File: src/rtl/exc_pkg.sv
// Shared exception-tracking definitions: MIPS ExcCode constants and the
// default-width record layout.
package exc_pkg;

    localparam int unsigned EXC_CODE_W = 5;
    localparam int unsigned EXC_PC_W   = 32;

    localparam logic [EXC_CODE_W-1:0] EXC_INT  = EXC_CODE_W'(0);
    localparam logic [EXC_CODE_W-1:0] EXC_ADEL = EXC_CODE_W'(4);
    localparam logic [EXC_CODE_W-1:0] EXC_ADES = EXC_CODE_W'(5);
    localparam logic [EXC_CODE_W-1:0] EXC_RI   = EXC_CODE_W'(10);
    localparam logic [EXC_CODE_W-1:0] EXC_OV   = EXC_CODE_W'(12);

    typedef struct packed {
        logic                  v;
        logic                  exc;
        logic [EXC_CODE_W-1:0] code;
        logic [EXC_PC_W-1:0]   pc;
        logic                  bd;
    } exc_rec_t;

    localparam int unsigned EXC_REC_W = $bits(exc_rec_t);

endpackage

File: src/rtl/pipeline_exc_chain_if.sv
// Fetch-side entry, per-stage injection and commit-side record of the
// exception chain.
interface pipeline_exc_chain_if
    import exc_pkg::*;
#(
    parameter int unsigned STAGES = 3,
    parameter int unsigned CODE_W = EXC_CODE_W,
    parameter int unsigned PC_W   = EXC_PC_W
);
    logic                     in_valid;
    logic [PC_W-1:0]          in_pc;
    logic                     in_bd;
    logic [STAGES-1:0]        inj_valid;
    logic [STAGES*CODE_W-1:0] inj_code;

    logic                     out_valid;
    logic                     out_exc;
    logic [CODE_W-1:0]        out_code;
    logic [PC_W-1:0]          out_pc;
    logic                     out_bd;

    modport slave (
        input  in_valid, in_pc, in_bd, inj_valid, inj_code,
        output out_valid, out_exc, out_code, out_pc, out_bd
    );

    modport master (
        output in_valid, in_pc, in_bd, inj_valid, inj_code,
        input  out_valid, out_exc, out_code, out_pc, out_bd
    );
endinterface

File: src/rtl/pipeline_exc_stage.sv
// One exception-record register: merges a stage-local injection into the
// incoming record and applies reset/flush/stall/bubble priority.
module pipeline_exc_stage
    import exc_pkg::*;
#(
    parameter int unsigned CODE_W = EXC_CODE_W,
    parameter int unsigned PC_W   = EXC_PC_W
)(
    input  logic              clk,
    input  logic              reset,
    input  logic              i_exc_flush,
    input  logic              i_flush,
    input  logic              i_en,
    input  logic              i_en_prev,
    input  logic              i_src_v,
    input  logic              i_src_exc,
    input  logic [CODE_W-1:0] i_src_code,
    input  logic [PC_W-1:0]   i_src_pc,
    input  logic              i_src_bd,
    input  logic              i_inj_valid,
    input  logic [CODE_W-1:0] i_inj_code,
    output logic              o_v,
    output logic              o_exc,
    output logic [CODE_W-1:0] o_code,
    output logic [PC_W-1:0]   o_pc,
    output logic              o_bd
);

    logic              r_v;
    logic              r_exc;
    logic [CODE_W-1:0] r_code;
    logic [PC_W-1:0]   r_pc;
    logic              r_bd;

    logic              w_exc;
    logic [CODE_W-1:0] w_code;

    // An earlier exception already on the record always wins over this stage's.
    always_comb begin
        w_exc  = i_src_exc;
        w_code = i_src_code;
        if (i_src_v && !i_src_exc && i_inj_valid) begin
            w_exc  = 1'b1;
            w_code = i_inj_code;
        end
    end

    // Bubble when the predecessor is stalled so its held record isn't duplicated.
    always_ff @(posedge clk) begin
        if (reset || i_exc_flush || i_flush || (i_en && !i_en_prev)) begin
            r_v    <= 1'b0;
            r_exc  <= 1'b0;
            r_code <= '0;
            r_pc   <= '0;
            r_bd   <= 1'b0;
        end else if (i_en) begin
            r_v    <= i_src_v;
            r_exc  <= w_exc;
            r_code <= w_code;
            r_pc   <= i_src_pc;
            r_bd   <= i_src_bd;
        end
    end

    assign o_v    = r_v;
    assign o_exc  = r_exc;
    assign o_code = r_code;
    assign o_pc   = r_pc;
    assign o_bd   = r_bd;

endmodule

File: src/rtl/pipeline_exc_chain.sv
// Exception-record pipeline from fetch to commit; the last stage's record
// feeds CP0.
module pipeline_exc_chain
    import exc_pkg::*;
#(
    parameter int unsigned STAGES = 3,
    parameter int unsigned CODE_W = EXC_CODE_W,
    parameter int unsigned PC_W   = EXC_PC_W
)(
    input  logic              clk,
    input  logic              reset,
    input  logic [STAGES-1:0] en,
    input  logic [STAGES-1:0] flush,
    input  logic              exc_flush,
    pipeline_exc_chain_if.slave bus
);

    logic              w_v    [STAGES];
    logic              w_exc  [STAGES];
    logic [CODE_W-1:0] w_code [STAGES];
    logic [PC_W-1:0]   w_pc   [STAGES];
    logic              w_bd   [STAGES];

    for (genvar i = 0; i < STAGES; i++) begin : g_stage
        logic              w_src_v;
        logic              w_src_exc;
        logic [CODE_W-1:0] w_src_code;
        logic [PC_W-1:0]   w_src_pc;
        logic              w_src_bd;
        logic              w_en_prev;

        if (i == 0) begin : g_fetch
            // Fetch never carries an exception; stage 0 has no predecessor to stall.
            assign w_src_v    = bus.in_valid;
            assign w_src_exc  = 1'b0;
            assign w_src_code = '0;
            assign w_src_pc   = bus.in_pc;
            assign w_src_bd   = bus.in_bd;
            assign w_en_prev  = 1'b1;
        end else begin : g_chain
            assign w_src_v    = w_v[i-1];
            assign w_src_exc  = w_exc[i-1];
            assign w_src_code = w_code[i-1];
            assign w_src_pc   = w_pc[i-1];
            assign w_src_bd   = w_bd[i-1];
            assign w_en_prev  = en[i-1];
        end

        pipeline_exc_stage #(
            .CODE_W (CODE_W),
            .PC_W   (PC_W)
        ) u_stage (
            .clk         (clk),
            .reset       (reset),
            .i_exc_flush (exc_flush),
            .i_flush     (flush[i]),
            .i_en        (en[i]),
            .i_en_prev   (w_en_prev),
            .i_src_v     (w_src_v),
            .i_src_exc   (w_src_exc),
            .i_src_code  (w_src_code),
            .i_src_pc    (w_src_pc),
            .i_src_bd    (w_src_bd),
            .i_inj_valid (bus.inj_valid[i]),
            .i_inj_code  (bus.inj_code[i*CODE_W +: CODE_W]),
            .o_v         (w_v[i]),
            .o_exc       (w_exc[i]),
            .o_code      (w_code[i]),
            .o_pc        (w_pc[i]),
            .o_bd        (w_bd[i])
        );
    end

    assign bus.out_valid = w_v[STAGES-1];
    assign bus.out_exc   = w_exc[STAGES-1];
    assign bus.out_code  = w_code[STAGES-1];
    assign bus.out_pc    = w_pc[STAGES-1];
    assign bus.out_bd    = w_bd[STAGES-1];

endmodule

File: src/flat_wrapper.sv
// flat-port wrapper written by rule: the top's interface ports become plain ports
module pipeline_exc_chain_flat import exc_pkg::*;
#(
    parameter int unsigned STAGES = 3,
    parameter int unsigned CODE_W = EXC_CODE_W,
    parameter int unsigned PC_W   = EXC_PC_W
)
  (clk, reset, en, flush, exc_flush, bus_in_valid, bus_in_pc, bus_in_bd, bus_inj_valid, bus_inj_code, bus_out_valid, bus_out_exc, bus_out_code, bus_out_pc, bus_out_bd);
  pipeline_exc_chain_if #(.STAGES(STAGES), .CODE_W(CODE_W), .PC_W(PC_W)) bus_i ();
  input  logic clk;
  input  logic reset;
  input  logic [STAGES-1:0] en;
  input  logic [STAGES-1:0] flush;
  input  logic exc_flush;
  input wire logic [$bits(bus_i.in_valid)-1:0] bus_in_valid;
  input wire logic [$bits(bus_i.in_pc)-1:0] bus_in_pc;
  input wire logic [$bits(bus_i.in_bd)-1:0] bus_in_bd;
  input wire logic [$bits(bus_i.inj_valid)-1:0] bus_inj_valid;
  input wire logic [$bits(bus_i.inj_code)-1:0] bus_inj_code;
  output wire logic [$bits(bus_i.out_valid)-1:0] bus_out_valid;
  output wire logic [$bits(bus_i.out_exc)-1:0] bus_out_exc;
  output wire logic [$bits(bus_i.out_code)-1:0] bus_out_code;
  output wire logic [$bits(bus_i.out_pc)-1:0] bus_out_pc;
  output wire logic [$bits(bus_i.out_bd)-1:0] bus_out_bd;
  assign bus_i.in_valid = bus_in_valid;
  assign bus_i.in_pc = bus_in_pc;
  assign bus_i.in_bd = bus_in_bd;
  assign bus_i.inj_valid = bus_inj_valid;
  assign bus_i.inj_code = bus_inj_code;
  assign bus_out_valid = bus_i.out_valid;
  assign bus_out_exc = bus_i.out_exc;
  assign bus_out_code = bus_i.out_code;
  assign bus_out_pc = bus_i.out_pc;
  assign bus_out_bd = bus_i.out_bd;
  pipeline_exc_chain #(.STAGES(STAGES), .CODE_W(CODE_W), .PC_W(PC_W)) u_core (.clk(clk), .reset(reset), .en(en), .flush(flush), .exc_flush(exc_flush), .bus(bus_i));
endmodule
File: config.mk
export PLATFORM = ihp-sg13g2
export DESIGN_NAME = pipeline_exc_chain_flat
export DESIGN_NICKNAME = d
export VERILOG_FILES = /design/src/rtl/exc_pkg.sv /design/src/rtl/pipeline_exc_chain_if.sv /design/src/rtl/pipeline_exc_stage.sv /design/src/rtl/pipeline_exc_chain.sv /design/src/flat_wrapper.sv
export SDC_FILE = /design/constraint.sdc
export NUM_CORES = 1
export LEC_CHECK = 0
export ABC_AREA = 1
export BUFFER_PORTS_ARGS = -buffer_cell sg13g2_buf_1
export CORE_ASPECT_RATIO = 1.2
export CORE_MARGIN = 25
export CORE_UTILIZATION = 45
export CTS_BUF_LIST = sg13g2_buf_8
export CTS_CLUSTER_DIAMETER = 150
export DETAILED_ROUTE_END_ITERATION = 8
export PLACE_DENSITY = 0.67
export SLEW_MARGIN = 25
export SYNTH_ARGS = -nofsm -noshare
export SYNTH_HDL_FRONTEND = slang
export SYNTH_SLANG_ARGS = --single-unit
File: constraint.sdc
create_clock -name clk -period 0.8 [get_ports clk]
set_input_delay 0.2 -clock clk [delete_from_list [all_inputs] [get_ports clk]]
set_output_delay 0.2 -clock clk [all_outputs]
set_load 0.05 [all_outputs]
==> results.md, run 1 <==
- Number of H-tree levels: 5
- Core area: just over 20000 um2
- PD cells: 1100 nW/um2
- Initial antenna violation count: 0
- Layout Utilization: approximately 70%
- Worst Path Buf+Inv: 1
- Critical path class: flop to output port
- Pre-CTS setup slack: -228.5 ps
- Drt drc: 0
- Critical Path Sink Type: output port
- Yosys reg bits: 120
- Setup violations, final: 0
- Die ar.: about 38000 um2
- Ant diodes: 0
- Vias per std cell: between 4 and 5
- Cell Chain, Critical Path: buf_8
- CP arrival: between 500 and 600 ps
- Die span in x: about 180 um
- CTS buffer count: 49
- Height of the die: 209.5 um
- Clk Tree Root Cell: buf_8
- Crit path max-delay cell type: dfrbpq_2
- CTS max path bufs: 3
- Max Slew Vio Count: 0
- Clock Pin Slew Worst Setup and Hold Paths: roughly 20 ps
- Port Buffers: 100
- Vias in the first global route: 4663
- DR WL Metal4: ~180 um
- Largest net degree at the start of global routing: 17
- Final WS setup: roughly 5.3 ps
- Worst Tran Pin Value: approximately 150 ps
- Synth-to-Final Area Change: 46.15%
- Starting Density: 46.61%
- Drt pass-1 iters: 4
- Clock latency on the worst-skew pair: roughly 300 ps
- Clk sink count: 120
- Startpoint types: flop
- Max transition margin: a little over nine tenths
- Cell variety after synth: 20
- Ports: about 100
- Required time worst endpoint: about 600 ps
- Row Count: between 40 and 50
- Status: finished, violations left
- Min-Delay Path Class: input pin to flop
- Fin. Hold Viols: 0
- Max-fanout violation count: 1
- Placer Congestion: around 0.51
- Post-DP HPWL: 14.81 mm
- Cells after synthesis: about 570
- Setup Skew: roughly 4.2 ps
- Share of post-route cells with drive strength above 1: approximately a fifth
- Seq/Total Area, Yosys: 61.66%
- CP delay by family, top: flip-flops
- Failing checks: max-fanout violations
- Fin cells: roughly 900
- CP peak stage delay: about 200 ps
- Nets@finish: approximately 1000
- Period utilization: 99.34%
- First-pass GRT wire length: 30.10 mm
- Filler cells: 999
- Initial DRC Count: approximately 160
- Leakage: between 500 and 600 nW
- Avg Inst Size Synth: approximately 17 um2
- Detailed-route wire length: between 15 and 20 mm
- Fmax: approximately 1300 MHz
- Worst-path maximum fanout: 2
- GRT Util Overall: between 6 and 7%
- CTS tree: done
- Yosys warnings: 1
- Metal3 wire len: approximately 7.2 mm
- WL Metal2: around 12 mm
- GR Overflow Total: 0
- Total power: about 0.015 W
- Worst vdd ir: 17160 uV
- Number of tapcells: 0
- CTS hold repair buffers: 0
- Fin crit period: about 800 ps
- Max Cap Viol: 0
- Synth top area share: between 60% and 70%
- Syn Std Cell Area: between 9000 and 10000 um2
- Cell taking the most area after synthesis: dfrbpq_1
- Synth top area cells: dfrbpq_1, nand2_1, a21oi_1
- DRT antenna net count: 0
- DR WL/cell: about 21 um
- Via count: about 4500
- Placed cell count: between 800 and 900
- Unrepaired setup endpoints after global routing: true
==> Yosys cell counts (all sizes together) <==
master  count
and3        2
tiehi       1
dfrbpq    120
nand2     239
nand3b      2
nand2b      1
buf        39
nor2b      21
nor2       30
inv         6
a21oi     103
nand3       2
a22oi       5
nor3        2
==> through the flow <==
stage               instance area (um2)  TNS [ps]  hold WS [ps]
floorplan                         10400         0         272.3
global placement                  11760    -14120         280.6
detailed placement                11760    -18120         285.2
CTS                               13730    -29.98         57.62
global route                      13930    -887.7         51.97
finish                            13930         0         75.67
==> worst paths after layout <==
path	start	endpoint	slack, ps	cells after the start
worst max-delay path	u_core.g_stage[2].u_stage.o_v	bus_out_valid	5	1
worst min-delay path	bus_in_pc[26]	u_core.g_stage[0].u_stage.o_pc[26]	80	3
worst max register to register	u_core.g_stage[0].u_stage.o_exc	u_core.g_stage[1].u_stage.o_code[1]	30	7
worst min register to register	u_core.g_stage[1].u_stage.o_pc[1]	u_core.g_stage[1].u_stage.o_pc[1]	290	2
==> power by group <==
part,internal (W),switching (W),total (W)
Sequential,0.00820,0.0000152,0.00821
Clock,0.00450,0.00204,0.00654
Combinational,0.000243,0.000328,0.000571
Total,0.0129,0.00239,0.0153
==> routing by layer <==
metal / share of wire [%] / up-vias / global-route usage, %
Metal3: 37 / 45 / 9.491
Metal1: - / 2508 / -
Metal2: 62 / 1923 / 19.06
Metal4: 0.94 / 0 / 0
Metal5: 0 / - / 0
==> cell usage in the layout, fill, tap and decap left out <==
cell      instances
nor2_1           22
nor2_2            8
nand3_1           2
buf_4            18
inv_1            12
dfrbpq_1         79
inv_4             2
buf_8           106
nand3b_1          2
a21oi_1         103
dfrbpq_2         41
a22oi_1           5
tiehi           120
nand2_1         239
nor2b_2           1
buf_1           123
nor2b_1          20
nand2b_1          1
buf_2            12
nor3_1            2
and3_1            2
==> what timing repair did <==
item / in CTS / in global routing
setup buffers: 7 / 25
endpoints found under the setup margin: 40 / 50
gates resized for setup: 158 / 3
cloned: 0 / 0
==> final cells by class <==
cell class / count / area (um2) / area share, %
clock inverter: 8 / 43.55 / 0.3125
sequential: 120 / 5953 / 42.72
inverter: 6 / 43.55 / 0.3125
tie: 120 / 870.9 / 6.250
timing repair buffer: 210 / 2607 / 18.71
clock buffer: 49 / 1156 / 8.294
multi-input combinational: 407 / 3260 / 23.40
==> registers in the layout (all words and copies together), names as in the netlist <==
signal                         count
u_core.g_stage.u_stage.o_bd        3
u_core.g_stage.u_stage.o_pc       96
u_core.g_stage.u_stage.o_code     15
u_core.g_stage.u_stage.o_v         3
u_core.g_stage.u_stage.o_exc       3
==> cells by family (layout without fill, tap and decap cells) <==
kind of cell,count (synthesis),in the layout,share of synthesized area (%)
buffers and inverters,45,273,4.149
and+or+nand+nor,299,299,23.75
DFF,120,120,61.66
AOI/OAI and AO/OA,108,108,10.37
other,1,120,0.07612
No activity file was read; power rests on OpenSTA's default activity.
==> run 2: changes to the inputs <==
- ABC_AREA: 1 -> unset
- CORE_UTILIZATION: 45 -> 39
- PLACE_DENSITY: 0.67 -> 0.59
==> results.md, run 2 <==
- Crit path max-delay cell type: dfrbpq_2
- Cell taking the most area after synthesis: dfrbpq_1
- Ports: 101 (unchanged)
- First-pass GRT wire length: 31.72 mm (+5.4%)
- Leakage: 729.5 nW (+43%)
- Max Cap Viol: 0 (unchanged)
- Worst-path maximum fanout: 2 (unchanged)
- Row Count: 45 (+9.8%)
- Sw frac: 15.70% (+0.13 points)
- Failing checks: max-fanout violations
- Net Switching: 0.002419 W (+1.4%)
- CTS tree: done
- Min-Delay Path Class: input pin to flop
- Initial DRC Count: 181 (+12%)
- Cell Chain, Critical Path: buf_8
- Vias per std cell: 4.883 (+0.37%)
- Grt Metal3 use: 9.266% (-0.23 points)
- Clk pwr share: 42.5% (-0.2 points)
- Cell variety after synth: 22 (+10%)
- Ant diodes: 0 (unchanged)
- Period utilization: 99.32% (about the same)
- Min-Delay Endpoint: u_core.g_stage[0].u_stage.o_pc[18]
- HP Start: bus_in_pc[18]
- Clk sink count: 120 (unchanged)
- Post-DP HPWL: 16.05 mm (+8.4%)
- Synth-to-Final Area Change: 47.12%
- Drt pass-1 iters: 4 (unchanged)
- Detailed-route wire length: 20.79 mm (+7.6%)
- Core area: 24410 um2 (+19%)
- Most Crowded Layer GR: Metal2
- DR WL Metal4: 314 um (+73%)
- GRT Util Overall: 6.502% (-0.38 points)
- Placer Congestion: 0.5188 (+1.4%)
- Die ar.: 43350 um2 (+13%)
- Largest net degree at the start of global routing: 17 (unchanged)
- Final Instance Area: 14330 um2 (+2.9%)
- Max transition margin: 93.59% (-0.28 points)
- Starting Density: 39.90% (-6.7 points)
- Unrepaired setup endpoints after global routing: true
- Fmax: 1259 MHz (about the same)
- Max reg flops: 96 (unchanged)
- End of the worst register-to-register path: u_core.g_stage[1].u_stage.o_code[3]
- Most common cell after layout, fill and taps aside: buf_1
- Share of post-route cells with drive strength above 1: 21.54% (+1.1 points)
- Critical path class: flop to output port
- WL Metal2: 12.61 mm (+5.5%)
- Worst hold stages: 3 (unchanged)
- Height of the die: 223.1 um (+6.5%)
- Startpoint types: flop
- GR Overflow Total: 0 (unchanged)
- CTS buffer count: 49 (unchanged)
- Cell Int Power: 0.01299 W (+0.38%)
- Filler cells: 1331 (+33%)
- Placed cell areas: 12000 um2 (+2.0%)
- Cells after synthesis: 558 (-2.6%)
- Metal2 Use GR: 17.68% (-1.4 points)
- CP delay by family, top: flip-flops
- Fin crit period: 794.6 ps (-0.1899 ps)
- Syn Std Cell Area: 9742 um2 (+2.2%)
- Setup Skew: 5.453 ps (+1.212 ps)
- Worst R2R Path Depth: 4 (-3)
- Setup violations, final: 0 (unchanged)
- CTS max path bufs: 3 (unchanged)
- Worst Tran Pin Value: 160.6 ps (+6.978 ps)
- Ys flop type: dfrbpq_1
- Metal3 wire len: 7.862 mm (+9.4%)
- Required time worst endpoint: 600 ps (about the same)
- Commonest cells post-synth: dfrbpq_1, a21oi_1, nor2_1
- Clk Tree Root Cell: buf_8
- Fin. Hold Viols: 0 (unchanged)
- CP peak stage delay: 200 ps (about the same)
- R2r startpoint: u_core.g_stage[0].u_stage.o_exc
- Vias in the first global route: 4743 (+1.7%)
- Clock latency on the worst-skew pair: 300 ps (about the same)
- Critical Path Sink Type: output port
- Total power: 0.01541 W (+0.54%)
- PD cells: 1075 nW/um2 (-2.2%)
- Yosys warnings: 1 (unchanged)
- Sequential Power Share: 53.3% (-0.3 points)
- Avg Inst Size Synth: 17.46 um2 (+4.9%)
- Drt drc: 0 (unchanged)
- Port Buffers: 100 (unchanged)
- Number of H-tree levels: 5 (unchanged)
- Reg2Reg Setup Slack: 30 ps (about the same)
- Status: finished, violations left
- Top-count cell post-synth: dfrbpq_1
- DR WL/cell: 22.50 um (+7.1%)
- Metal4 GRT Util: 0% (unchanged)
- Most frequent cells in the layout: buf_1, tiehi, a21oi_1
- Yosys reg bits: 120 (unchanged)
- Setup TNS: 0 ps (unchanged)
- Number of tapcells: 0 (unchanged)
- Max Slew Vio Count: 0 (unchanged)
- Initial antenna violation count: 0 (unchanged)
- Max-fanout violation count: 1 (unchanged)
- Worst Path Buf+Inv: 1 (unchanged)
- Via count: 4512 (+0.80%)
- Nets@finish: 979 (+0.41%)
- Clock Pin Slew Worst Setup and Hold Paths: 20 ps (about the same)
- Die span in x: 194.3 um (+6.2%)
- Worst vdd ir: 19580 uV (+14%)
- Synth top area share: 60.35% (-1.3 points)
- DRT antenna net count: 0 (unchanged)
- Seq/Total Area, Yosys: 60.35% (-1.3 points)
- Comb pwr share: 4.2% (+0.5 points)
- Synth top area cells: dfrbpq_1, a21oi_1, and2_1
- CTS hold repair buffers: 0 (unchanged)
- CP arrival: 590 ps (about the same)
-- run 2: cells by family (layout without fill, tap and decap cells) --
logic type             Yosys count  after routing  synth area share (%)
AO/OA/AOI/OAI                  113            113                 10.52
buffers and inverters           47            294                 4.489
flip-flops                     120            120                 60.35
other                            1            120               0.07450
AND/OR/NAND/NOR                277            277                 24.57
-- run 2: area by class of cell --
class,count,area (um2),area share (%)
clock buffers,49,1156,8.064
clock inverters,8,43.55,0.3038
inverters,2,12.70,0.08862
multi-input cells,390,3480,24.28
flip-flops and latches,120,5951,41.52
tie cells,120,870.9,6.077
repair buffers,235,2818,19.66
-- run 2: repair_timing --
action                     4_1_cts  5_1_grt
cloned                           0        0
gates resized for setup        160       15
hold endpoints to repair         0        0
setup endpoints to repair       44       64
setup buffers                   18       22
pin swaps                        0        5
-- run 2: worst max path at each step --
| stage | cells after the start | from | end | slack (ps) |
|---|---|---|---|---|
| after floorplan | 6 | en[1] | u_core.g_stage[1].u_stage.o_code[0] | -100 |
| after global placement | 6 | en[1] | u_core.g_stage[2].u_stage.o_v | -320 |
| after detailed placement | 5 | reset | u_core.g_stage[2].u_stage.o_code[2] | -340 |
| after CTS | 1 | u_core.g_stage[2].u_stage.o_pc[17] | bus_out_pc[17] | -20 |
| after global routing | 1 | u_core.g_stage[2].u_stage.o_code[2] | bus_out_code[2] | -40 |
| final | 1 | u_core.g_stage[2].u_stage.o_pc[14] | bus_out_pc[14] | 5 |
-- run 2: layer usage --
metal   vias to the layer above  share of wire, %
Metal5                        -                 0
Metal4                        0               1.5
Metal3                       40                38
Metal2                     1946                61
Metal1                     2526                 -
-- run 2: per-stage QoR --
stage | setup slack, ps | hold slack [ps] | util (%) | std cells
floorplan | -98.65 | 278.8 | - | 677
global placement | -317.0 | 287.3 | 49.15 | 827
detailed placement | -337.4 | 290.6 | 49.15 | 827
CTS | -20.92 | 54.45 | 57.60 | 902
global route | -41.61 | 53.21 | 58.71 | 924
finish | 5.444 | 73.18 | 58.71 | 924
-- run 2: power by group through the flow --
stage | logic (W) | clock network [W] | registers, W
after detailed placement | 0.000607 | 0 | 0.00826
after floorplan | 0.000325 | 0 | 0.00827
after CTS | 0.000620 | 0.00662 | 0.00821
after global routing | 0.000713 | 0.00695 | 0.00821
after global placement | 0.000599 | 0 | 0.00826
final | 0.000641 | 0.00655 | 0.00821
==> run 3: changes to the inputs <==
==> constraint.sdc (replaced) <==
create_clock -name clk -period 0.8 [get_ports clk]
set_input_delay 0.16 -clock clk [delete_from_list [all_inputs] [get_ports clk]]
set_output_delay 0.16 -clock clk [all_outputs]
set_load 0.05 [all_outputs]
==> results.md, run 3 (synthesized netlist as in run 2, its figures left out) <==
- Max Slew Vio Count: 0 (unchanged)
- DR WL/cell: 23.03 um (+2.4%)
- Height of the die: 223.1 um (unchanged)
- Share of post-route cells with drive strength above 1: 20.59% (-0.95 points)
- Max-fanout violation count: 1 (unchanged)
- Initial DRC Count: 189 (+4.4%)
- Final WS setup: 28.99 ps (+23.54 ps)
- Vias in the first global route: 4778 (+0.74%)
- Starting Density: 39.90% (unchanged)
- Row Count: 45 (unchanged)
- Most common cell after layout, fill and taps aside: tiehi
- Max Cap Viol: 0 (unchanged)
- Drt pass-1 iters: 4 (unchanged)
- Clk sink count: 120 (unchanged)
- Core area: 24410 um2 (unchanged)
- Setup Skew: 9.327 ps (+3.873 ps)
- Drt drc: 0 (unchanged)
- Fmax: 1297 MHz (+3.1%)
- Worst Tran Pin Value: 220.0 ps (+59.39 ps)
- Placed cell areas: 12120 um2 (+1.0%)
- Max reg flops: 96 (unchanged)
- Number of tapcells: 0 (unchanged)
- Fin crit period: 771.0 ps (-23.54 ps)
- Critical path class: flop to flop
- First-pass GRT wire length: 32.63 mm (+2.9%)
- CTS buffer count: 49 (unchanged)
- Worst-path maximum fanout: 8 (+6)
- Post-DP HPWL: 16.45 mm (+2.5%)
- Status: finished, violations left
- Placer Congestion: 0.5035 (-2.9%)
- Total power: 0.01544 W (+0.23%)
- Startpoint types: flop
- GR Overflow Total: 0 (unchanged)
- Metal3 wire len: 8.071 mm (+2.7%)
- Clk Tree Root Cell: buf_8
- WL Metal2: 12.65 mm (+0.32%)
- Nets@finish: 968 (-1.1%)
- DRT antenna net count: 0 (unchanged)
- CTS max path bufs: 3 (unchanged)
- Hold WS: 30.71 ps (-42.48 ps)
- Largest net degree at the start of global routing: 17 (unchanged)
- Die span in x: 194.3 um (unchanged)
- Ant diodes: 0 (unchanged)
- PD cells: 1079 nW/um2 (+0.41%)
- Pre-CTS setup slack: -375.8 ps (-38.39 ps)
- CP arrival: 940 ps (+350 ps)
- Detailed-route wire length: 21.03 mm (+1.1%)
- Ports: 101 (unchanged)
- Synth-to-Final Area Change: 46.86%
- Die ar.: 43350 um2 (unchanged)
- Via count: 4556 (+0.98%)
- GRT Util Overall: 6.708% (+0.21 points)
- Worst vdd ir: 25660 uV (+31%)
- Fin. Hold Viols: 0 (unchanged)
- Final Instance Area: 14310 um2 (-0.18%)
- Required time worst endpoint: 960 ps (+360 ps)
- Most frequent cells in the layout: tiehi, buf_1, a21oi_1
- Max transition margin: 91.23% (-2.4 points)
- Setup violations, final: 0 (unchanged)
- Failing checks: max-fanout violations
- Unrepaired setup endpoints after global routing: true
- CTS tree: done
- Clock latency on the worst-skew pair: 300 ps (about the same)
- Leakage: 741.1 nW (+1.6%)
- Vias per std cell: 4.990 (+2.2%)
- Layout Utilization: 58.60% (-0.10 points)
- DR WL Metal4: 300 um (-4.5%)
- Critical Path Sink Type: flop
- Top layer in use: Metal5
- Initial antenna violation count: 0 (unchanged)
- Port Buffers: 100 (unchanged)
- Number of H-tree levels: 5 (unchanged)
- Clock Pin Slew Worst Setup and Hold Paths: 20 ps (about the same)
- Period utilization: 96.38% (-2.9 points)
- Min-Delay Path Class: input pin to flop
## run 3: per-layer routing
metal,vias up,GRT usage [%]
Metal1,2511,-
Metal3,65,9.476
Metal5,-,0
Metal4,6,0
Metal2,1974,18.34
## run 3: final cells by class
cell class | count | area [um2]
Inverter | 2 | 12.70
Timing Repair Buffer | 224 | 2849
Multi-Input combinational cell | 390 | 3444
Clock buffer | 49 | 1156
Tie cell | 120 | 870.9
Sequential cell | 120 | 5931
Clock inverter | 8 | 43.55
Fill cell | 1283 | 10110
## run 3: worst paths after layout
| check | slack (ps) | end | start | cells past startpoint |
|---|---|---|---|---|
| max | 30 | u_core.g_stage[1].u_stage.o_code[2] | u_core.g_stage[0].u_stage.o_exc | 4 |
| min | 30 | u_core.g_stage[0].u_stage.o_pc[16] | bus_in_pc[16] | 3 |
| max reg2reg | 30 | u_core.g_stage[1].u_stage.o_code[2] | u_core.g_stage[0].u_stage.o_exc | 4 |
| min reg2reg | 290 | u_core.g_stage[0].u_stage.o_pc[29] | u_core.g_stage[0].u_stage.o_pc[29] | 2 |
## run 3: metrics by stage
stage                     instances  setup TNS, ps
after global routing            913         -387.8
final                           913              0
after detailed placement        834         -22490
after floorplan                 677         -272.9
after global placement          831         -18570
after CTS                       892              0
## run 3: power breakdown
group | switching [W] | total, W | internal [W]
Combinational | 0.000354 | 0.000682 | 0.000327
Sequential | 0.0000148 | 0.00821 | 0.00820
Clock | 0.00205 | 0.00655 | 0.00450
## run 3: repair_timing
action,CTS,global route
hold buffers,0,7
gates resized for setup,111,48
setup buffers,1,14
hold endpoints to repair,0,7
pin swaps,0,4
setup endpoints to repair,55,46
## run 3: critical path, cell delays in order, from the launching register on
cell and delay (ps):
dfrbpq_1 170, nand3b_1 130, buf_4 120, and2_1 80, nor4_2 130
